[config.mk]
export PLATFORM = asap7
export DESIGN_NAME = pipe_reg_flat
export DESIGN_NICKNAME = d
export VERILOG_FILES = /design/src/rtl/pipe_reg_if.sv /design/src/rtl/pipe_reg.sv /design/src/flat_wrapper.sv
export SDC_FILE = /design/constraint.sdc
export NUM_CORES = 1
export LEC_CHECK = 0
export ABC_AREA = 1
export ABC_CLOCK_PERIOD_IN_PS = 267
export CORE_ASPECT_RATIO = 2
export CORE_MARGIN = 1.2
export CORE_UTILIZATION = 25
export CORNER = BC
export CTS_CLUSTER_DIAMETER = 15
export DETAILED_ROUTE_END_ITERATION = 16
export DONT_BUFFER_PORTS = 1
export SYNTH_ARGS = -nofsm -noshare
export SYNTH_HDL_FRONTEND = slang
export SYNTH_SLANG_ARGS = --single-unit
[constraint.sdc]
# times in ps, capacitances in fF
create_clock -name pipe_reg_clock_in -period 267 [get_ports pipe_reg_clock_in]
set_input_delay 53.4 -clock pipe_reg_clock_in [delete_from_list [all_inputs] [get_ports pipe_reg_clock_in]]
set_output_delay 53.4 -clock pipe_reg_clock_in [all_outputs]
set_load 1 [all_outputs]
[src/rtl/pipe_reg_if.sv]
// rtl/pipe_reg_if.sv - handshake bundle between pipe_reg and its neighbours
//
// Purpose: groups the upstream and downstream valid/ready/data signals of
// pipe_reg into one interface.
// Signals:
//   pipe_reg_valid_in   upstream presents data
//   pipe_reg_data_in    upstream data (DATA_WIDTH bits)
//   pipe_reg_ready_out  block can accept upstream data this cycle
//   pipe_reg_valid_out  block presents data downstream
//   pipe_reg_data_out   downstream data (DATA_WIDTH bits)
//   pipe_reg_ready_in   downstream accepts data this cycle
//   pipe_reg_count_out  number of held entries (0, 1 or 2)
// Modports:
//   slave   the pipe_reg side
//   master  the environment side (drives the *_in signals)
interface pipe_reg_if #(
  parameter int DATA_WIDTH = 32
);
  logic                  pipe_reg_valid_in;
  logic [DATA_WIDTH-1:0] pipe_reg_data_in;
  logic                  pipe_reg_ready_out;
  logic                  pipe_reg_valid_out;
  logic [DATA_WIDTH-1:0] pipe_reg_data_out;
  logic                  pipe_reg_ready_in;
  logic [1:0]            pipe_reg_count_out;

  modport slave (
    input  pipe_reg_valid_in,
    input  pipe_reg_data_in,
    output pipe_reg_ready_out,
    output pipe_reg_valid_out,
    output pipe_reg_data_out,
    input  pipe_reg_ready_in,
    output pipe_reg_count_out
  );

  modport master (
    output pipe_reg_valid_in,
    output pipe_reg_data_in,
    input  pipe_reg_ready_out,
    input  pipe_reg_valid_out,
    input  pipe_reg_data_out,
    output pipe_reg_ready_in,
    input  pipe_reg_count_out
  );
endinterface

[src/rtl/pipe_reg.sv]
// rtl/pipe_reg.sv - two-entry skid buffer pipeline register
//
// Purpose: registers a valid/ready stream with one cycle of latency and full
// throughput. A main register drives the output; a skid register catches the
// one word that arrives while the downstream stalls, so ready_out depends only
// on registered state.
// Ports:
//   pipe_reg_clock_in   clock, all state updates on the rising edge
//   pipe_reg_reset_in   synchronous active-high reset
//   pipe_reg_flush_in   synchronous discard of all held entries
//   pipe_reg_bus        pipe_reg_if.slave handshake bundle (see pipe_reg_if)
module pipe_reg #(
  parameter int                    DATA_WIDTH  = 32,
  parameter logic [DATA_WIDTH-1:0] RESET_VALUE = '0
) (
  input  logic      pipe_reg_clock_in,
  input  logic      pipe_reg_reset_in,
  input  logic      pipe_reg_flush_in,
  pipe_reg_if.slave pipe_reg_bus
);

  typedef enum logic [1:0] {
    ST_EMPTY = 2'd0,
    ST_ONE   = 2'd1,
    ST_TWO   = 2'd2
  } state_t;

  state_t                state_q;
  state_t                state_d;
  logic [DATA_WIDTH-1:0] main_q;
  logic [DATA_WIDTH-1:0] main_d;
  logic [DATA_WIDTH-1:0] skid_q;
  logic [DATA_WIDTH-1:0] skid_d;

  logic ready_int;
  logic valid_int;
  logic push;
  logic pop;

  // Handshake qualifiers come from state only; reset masking is applied to
  // the visible outputs further down, and reset wins in the register anyway.
  assign ready_int = (state_q != ST_TWO);
  assign valid_int = (state_q == ST_ONE) || (state_q == ST_TWO);
  assign push      = pipe_reg_bus.pipe_reg_valid_in && ready_int;
  assign pop       = valid_int && pipe_reg_bus.pipe_reg_ready_in;

  always_comb begin
    state_d = state_q;
    main_d  = main_q;
    skid_d  = skid_q;

    if (pipe_reg_flush_in) begin
      state_d = ST_EMPTY;
      main_d  = RESET_VALUE;
      skid_d  = RESET_VALUE;
    end else begin
      case (state_q)
        ST_EMPTY: begin
          if (push) begin
            state_d = ST_ONE;
            main_d  = pipe_reg_bus.pipe_reg_data_in;
          end
        end
        ST_ONE: begin
          if (push && pop) begin
            main_d = pipe_reg_bus.pipe_reg_data_in;
          end else if (push) begin
            // Downstream stalled: park the new word, keep main stable.
            state_d = ST_TWO;
            skid_d  = pipe_reg_bus.pipe_reg_data_in;
          end else if (pop) begin
            state_d = ST_EMPTY;
          end
        end
        ST_TWO: begin
          if (pop) begin
            state_d = ST_ONE;
            main_d  = skid_q;
          end
        end
        default: begin
          // Unencoded state value: drop back to a known empty buffer.
          state_d = ST_EMPTY;
        end
      endcase
    end
  end

  always_ff @(posedge pipe_reg_clock_in) begin
    if (pipe_reg_reset_in) begin
      state_q <= ST_EMPTY;
      main_q  <= RESET_VALUE;
      skid_q  <= RESET_VALUE;
    end else begin
      state_q <= state_d;
      main_q  <= main_d;
      skid_q  <= skid_d;
    end
  end

  // Handshake outputs are held low for as long as reset is asserted so that
  // neither neighbour sees a transfer that the register is about to discard.
  assign pipe_reg_bus.pipe_reg_ready_out = ready_int && !pipe_reg_reset_in;
  assign pipe_reg_bus.pipe_reg_valid_out = valid_int && !pipe_reg_reset_in;
  assign pipe_reg_bus.pipe_reg_data_out  = main_q;

  always_comb begin
    pipe_reg_bus.pipe_reg_count_out = 2'd0;
    case (state_q)
      ST_ONE:  pipe_reg_bus.pipe_reg_count_out = 2'd1;
      ST_TWO:  pipe_reg_bus.pipe_reg_count_out = 2'd2;
      default: pipe_reg_bus.pipe_reg_count_out = 2'd0;
    endcase
  end

endmodule

[src/flat_wrapper.sv]
// flat-port wrapper written by rule: the top's interface ports become plain ports
module pipe_reg_flat 
#(
  parameter int                    DATA_WIDTH  = 32,
  parameter logic [DATA_WIDTH-1:0] RESET_VALUE = '0
)
  (pipe_reg_clock_in, pipe_reg_reset_in, pipe_reg_flush_in, pipe_reg_bus_pipe_reg_valid_in, pipe_reg_bus_pipe_reg_data_in, pipe_reg_bus_pipe_reg_ready_out, pipe_reg_bus_pipe_reg_valid_out, pipe_reg_bus_pipe_reg_data_out, pipe_reg_bus_pipe_reg_ready_in, pipe_reg_bus_pipe_reg_count_out);
  pipe_reg_if #(.DATA_WIDTH(DATA_WIDTH)) pipe_reg_bus_i ();
  input  logic pipe_reg_clock_in;
  input  logic pipe_reg_reset_in;
  input  logic pipe_reg_flush_in;
  input wire logic [$bits(pipe_reg_bus_i.pipe_reg_valid_in)-1:0] pipe_reg_bus_pipe_reg_valid_in;
  input wire logic [$bits(pipe_reg_bus_i.pipe_reg_data_in)-1:0] pipe_reg_bus_pipe_reg_data_in;
  output wire logic [$bits(pipe_reg_bus_i.pipe_reg_ready_out)-1:0] pipe_reg_bus_pipe_reg_ready_out;
  output wire logic [$bits(pipe_reg_bus_i.pipe_reg_valid_out)-1:0] pipe_reg_bus_pipe_reg_valid_out;
  output wire logic [$bits(pipe_reg_bus_i.pipe_reg_data_out)-1:0] pipe_reg_bus_pipe_reg_data_out;
  input wire logic [$bits(pipe_reg_bus_i.pipe_reg_ready_in)-1:0] pipe_reg_bus_pipe_reg_ready_in;
  output wire logic [$bits(pipe_reg_bus_i.pipe_reg_count_out)-1:0] pipe_reg_bus_pipe_reg_count_out;
  assign pipe_reg_bus_i.pipe_reg_valid_in = pipe_reg_bus_pipe_reg_valid_in;
  assign pipe_reg_bus_i.pipe_reg_data_in = pipe_reg_bus_pipe_reg_data_in;
  assign pipe_reg_bus_pipe_reg_ready_out = pipe_reg_bus_i.pipe_reg_ready_out;
  assign pipe_reg_bus_pipe_reg_valid_out = pipe_reg_bus_i.pipe_reg_valid_out;
  assign pipe_reg_bus_pipe_reg_data_out = pipe_reg_bus_i.pipe_reg_data_out;
  assign pipe_reg_bus_i.pipe_reg_ready_in = pipe_reg_bus_pipe_reg_ready_in;
  assign pipe_reg_bus_pipe_reg_count_out = pipe_reg_bus_i.pipe_reg_count_out;
  pipe_reg #(.DATA_WIDTH(DATA_WIDTH), .RESET_VALUE(RESET_VALUE)) u_core (.pipe_reg_clock_in(pipe_reg_clock_in), .pipe_reg_reset_in(pipe_reg_reset_in), .pipe_reg_flush_in(pipe_reg_flush_in), .pipe_reg_bus(pipe_reg_bus_i));
endmodule
Yosys cells after proc, flatten, opt, wreduce, memory -nomap -nowiden --
Cells that the tools add are included.
Storage, ports and cells: output and inout bits 36, logic and storage cells 36, input bits 37, bits in registers 66
Operators by class: equality and inequality tests 8, reductions and logical operators 13, multiplexer cells 11, bitwise logic cells 1
Operator list (number):
- 32-bit 2-to-1 mux | 3
- 32-bit case mux with 3 select lines | 1
- 2-bit 2-to-1 mux | 5
- 4-bit AND reduction | 2
- 2-bit != test, second input constant | 3
- 2-bit case mux with 3 select lines | 1
- 1-bit logical AND | 5
- 2-bit by 1-bit != test with 1-bit output, second input constant | 2
- 2-bit case mux with 2 select lines | 1
- 3-bit by 1-bit != test with 1-bit output, second input constant | 1
- 3-bit AND reduction | 1
- 3-bit nonzero test | 1
- 2-bit by 1-bit == test with 1-bit output, second input constant | 1
- 2-bit == test, second input constant | 1
- 2-bit zero test | 1
- 2-bit OR reduction | 1
- 1-bit zero test | 1
- 1-bit logical OR | 1
- 1-bit NOT | 1

Longest topological paths before layout --
depth in word-level cells 7, mapped depth 7, gate-level depth less buffers 6

Worst setup path after synthesis --
No wires, ideal clock.
path kind input port to flip-flop, start input pipe_reg_bus_pipe_reg_ready_in, end register u_core.main_q[10], in the netlist u_core.pipe_reg_bus.pipe_reg_data_out[10], slack 93.1 ps, data arrival time 162.3 ps, stages 5, path buffers 1, setup time 11.6 ps, required time 255.4 ps, path through INVx1 > NOR3x1 > BUFx2 > OAI21x1 > AOI21x1
On the way: word-level cells in the longest chain between the ends 4, elaborated cells between the ends (all ways) 5, classes of those cells eq/ne: 2; reduce/logical: 3
RTL lines:
- start, declared | line flat_wrapper.sv:17 | input wire logic [$bits(pipe_reg_bus_i.pipe_reg_ready_in)-1:0] pipe_reg_bus_pipe_reg_ready_in;
- 1-bit logical AND (*) | line pipe_reg.sv:45 | assign pop = valid_int && pipe_reg_bus.pipe_reg_ready_in;
- 1-bit logical AND | line pipe_reg.sv:65 | if (push && pop) begin
- 2-bit != test (no source line)
- 4-bit AND reduction (no source line) (*)
- end signal, assigned | line pipe_reg.sv:96 | main_q <= main_d;
- end, declared | line pipe_reg.sv:30 | logic [DATA_WIDTH-1:0] main_q;
Every way passes the cells marked *; elsewhere a longest branch is shown, timed or not. A chain may end at the register's enable or synchronous reset.

Worst setup path after layout --
start register u_core.state_q[0], end output pipe_reg_bus_pipe_reg_valid_out
On the way: word-level cells in the longest chain between the ends 3, elaborated cells between the ends (all ways) 4, classes of those cells eq/ne: 2; reduce/logical: 2
RTL lines:
- start, declared | line pipe_reg.sv:28 | state_t state_q;
- start signal, assigned | line pipe_reg.sv:95 | state_q <= state_d;
- 2-bit by 1-bit == test with 1-bit output / 2-bit == test (equally long branches) | line pipe_reg.sv:43 | assign valid_int = (state_q == ST_ONE) || (state_q == ST_TWO);
- 1-bit logical OR (*) | line pipe_reg.sv:43
- 1-bit logical AND (*) | line pipe_reg.sv:104 | assign pipe_reg_bus.pipe_reg_valid_out = valid_int && !pipe_reg_reset_in;
- end, declared | line flat_wrapper.sv:15 | output wire logic [$bits(pipe_reg_bus_i.pipe_reg_valid_out)-1:0] pipe_reg_bus_pipe_reg_valid_out;
Marked as above.

==> results.py <==
metrics = {
    "sta": {
        "setup_viol": 0,
        "maxSlewHeadroom_pct": 46.2,
        "worst_slew_pin_slew_ps": 172,
        "fin_skew_ps": 3.09,
        "fin_setup_tns_ps": 0,
        "slew_viol_final": 0,
        "worst_slack_ps": 33.3,
        "hold_viol_final": 0,
        "rsz0062_at_grt": "false",
        "timing.final.crit_period_ps": 234,
        "finalCritPeriodShare_pct": 87.5,
        "max_freq_mhz": 4280,
    },
    "grt": {
        "grtUsageTotal_pct": 5.25,
        "grt_pass1_vias": 3261,
        "grt_pass1_wl_um": 1870,
        "globalRouteOverflowTotal": 0,
        "grt_start_max_net_pins": 34,
    },
    "clock_tree": {
        "cts.sinks": 66,
        "insertion_delay_ps": 47,
        "cts_buffer_depth": 2,
        "cts_max_level": 3,
        "cts_tree": "done",
        "numCtsBuffers": 9,
        "cts_resized": 0,
        "cts_setup_buffers": 0,
        "ctsHoldBuffers": 0,
        "clkSlewWorstSetupHoldPaths_ps": 17,
        "cts_root_buffer": "BUFx4",
    },
    "critical_path": {
        "cp.arrival_ps": 180,
        "required_ps": 214,
        "path_class": "flop to output port",
        "startpoint_type": "flop",
        "cp_max_fo": 9,
        "endpoint_kind": "output port",
    },
    "layout": {
        "fillCellCount": 945,
        "post-route-util_pct": 27.6,
        "layout-drive-gt1-share_pct": 10.8,
        "area_delta_synth_final_pct": 8.89,
        "fin_nets": 412,
        "regArea_um2": 19.2,
        "multi_input_area_um2": 29.7,
        "antennaDiodeCount": 0,
    },
    "power": {
        "vdd_drop_max_uv": 2480,
        "leakage_uw": 0.0292,
        "powerDensity_mw_per_mm2": 13200,
    },
    "placed_design": {
        "gp_congestion": 0.541,
        "port-buffer-count": 0,
        "dp_hpwl_um": 944,
        "preCtsSetupSlack_ps": 60.0,
    },
    "drt": {
        "wire_per_inst_um": 2.30,
        "first_pass_iters": 3,
        "vias_per_cell": 6.41,
        "drtIter0Drc": 21,
        "num_vias": 3406,
        "drc": 0,
        "wl_um": 1220,
        "ant_nets": 0,
    },
    "status": {
        "status": "finished, final reports clean",
    },
    "synthesis": {
        "syn_nets": 419,
        "yosysSeqAreaShare_pct": 35.9,
        "syn_avg_cell_area_um2": 0.140,
        "yosysWarnings": 1,
        "synth-seq-cells": 66,
        "synth.cell_area_um2": 53.7,
        "synth_cell_types": 18,
        "synth_cells": 382,
    },
    "run": {
        "cap_violations": 0,
    },
    "floorplan": {
        "die_h_um": 23.1,
        "ios": 73,
        "fp-row-count": 76,
        "core_area_um2": 212,
        "dieArea_um2": 295,
        "die_w_um": 12.8,
        "initial_core_util_pct": 25.4,
    },
    "worst_hold_path": {
        "hold_path_class": "input port to flop",
    },
}
[cell usage after synthesis]
| cell | number | area share [%] |
|---|---|---|
| NAND2x1 | 3 | 0.49 |
| NOR2x1 | 5 | 0.82 |
| DFFHQNx1 | 66 | 36 |
| NOR3x1 | 1 | 0.30 |
| OAI21x1 | 128 | 28 |
| OA21x2 | 1 | 0.19 |
| BUFx5 | 3 | 0.65 |
| NAND3x1 | 32 | 9.6 |
| INVx1 | 37 | 3.0 |
| BUFx2 | 19 | 2.6 |
| BUFx3 | 8 | 1.3 |
| BUFx6f | 4 | 1.1 |
| INVx3 | 2 | 0.27 |
| OA211x2 | 1 | 0.22 |
| AOI21x1 | 67 | 15 |
| NOR2x2 | 1 | 0.27 |
| AND3x1 | 1 | 0.16 |
| NAND2x2 | 3 | 0.82 |
[area by class of cell]
cell class | count | share of cell area, %
clock buffers | 14 | 2.70
clock inverters | 1 | 0.125
inverters | 39 | 3.04
multi-input cells | 243 | 50.8
flip-flops and latches | 66 | 32.9
well taps | 152 | 7.59
repair buffers | 16 | 2.80
[layout by cell type (no fill, tap or decap), drive strengths merged]
cell,count
AND3,1
AOI21,67
BUF,30
DFFHQN,66
INV,40
NAND2,6
NAND3,32
NOR2,6
NOR3,1
OA21,1
OA211,1
OAI21,128
[through the flow]
| step | total power [uW] | area (um^2) | cells | hold WS, ps |
|---|---|---|---|---|
| 3_3_place_gp | 512 | 56.8 | 516 | 38.2 |
| 3_5_place_dp | 513 | 56.8 | 516 | 38.6 |
| 5_1_grt | 797 | 58.4 | 531 | 2.32 |
| 6_report | 774 | 58.4 | 531 | 5.76 |
| 4_1_cts | 781 | 58.4 | 531 | 3.64 |
| 2_1_floorplan | 501 | 53.7 | 382 | 37.5 |
[kinds of logic (layout without fill, tap and decap cells)]
| kind of cell | Yosys count | in the layout | share of synthesized area [%] |
|---|---|---|---|
| AND/OR/NAND/NOR | 46 | 46 | 12.4 |
| flip-flops | 66 | 66 | 35.9 |
| buffers and inverters | 73 | 70 | 8.91 |
| AO/OA/AOI/OAI | 197 | 197 | 42.8 |
[metal layers]
layer	wire [um]	part of all wire, %	GRT usage [%]	up-vias
M4	107	8.7	2.61	56
M2	376	31	8.76	1863
M3	627	51	10.9	190
M7	0	0	0	-
M6	0	0	0	0
M1	-	-	-	1293
M5	111	9.1	3.46	4
[worst max-delay path: stages, from the launching register on]
cell      delay (ps)
DFFHQNx1          57
INVx3             24
NOR2x1            27
OA21x2            24
[registers in the layout, indices dropped and copies added, names as in the netlist]
name	flops
u_core.pipe_reg_bus.pipe_reg_data_out	32
u_core.skid_q	32
u_core.state_q	2
[path summary, 6_finish.rpt]
path	to	start	slack, ps	depth (start not counted)
max reg2reg	u_core.pipe_reg_bus.pipe_reg_data_out[1]$_SDFFE_PP0P_	u_core.state_q[0]$_SDFFE_PP0P_	51	6
min reg2reg	u_core.skid_q[3]$_SDFFE_PP0P_	u_core.skid_q[3]$_SDFFE_PP0P_	38	1
min	u_core.skid_q[15]$_SDFFE_PP0P_	pipe_reg_bus_pipe_reg_data_in[15]	6	2
max	pipe_reg_bus_pipe_reg_valid_out	u_core.state_q[0]$_SDFFE_PP0P_	33	3
[power by group]
group          internal (uW)  leakage [uW]  switching, uW
logic                   35.4        0.0171           76.3
registers                383        0.0109           4.08
clock network            139       0.00127            136
total                    557        0.0292            217
(Power assumes the default switching activity.)
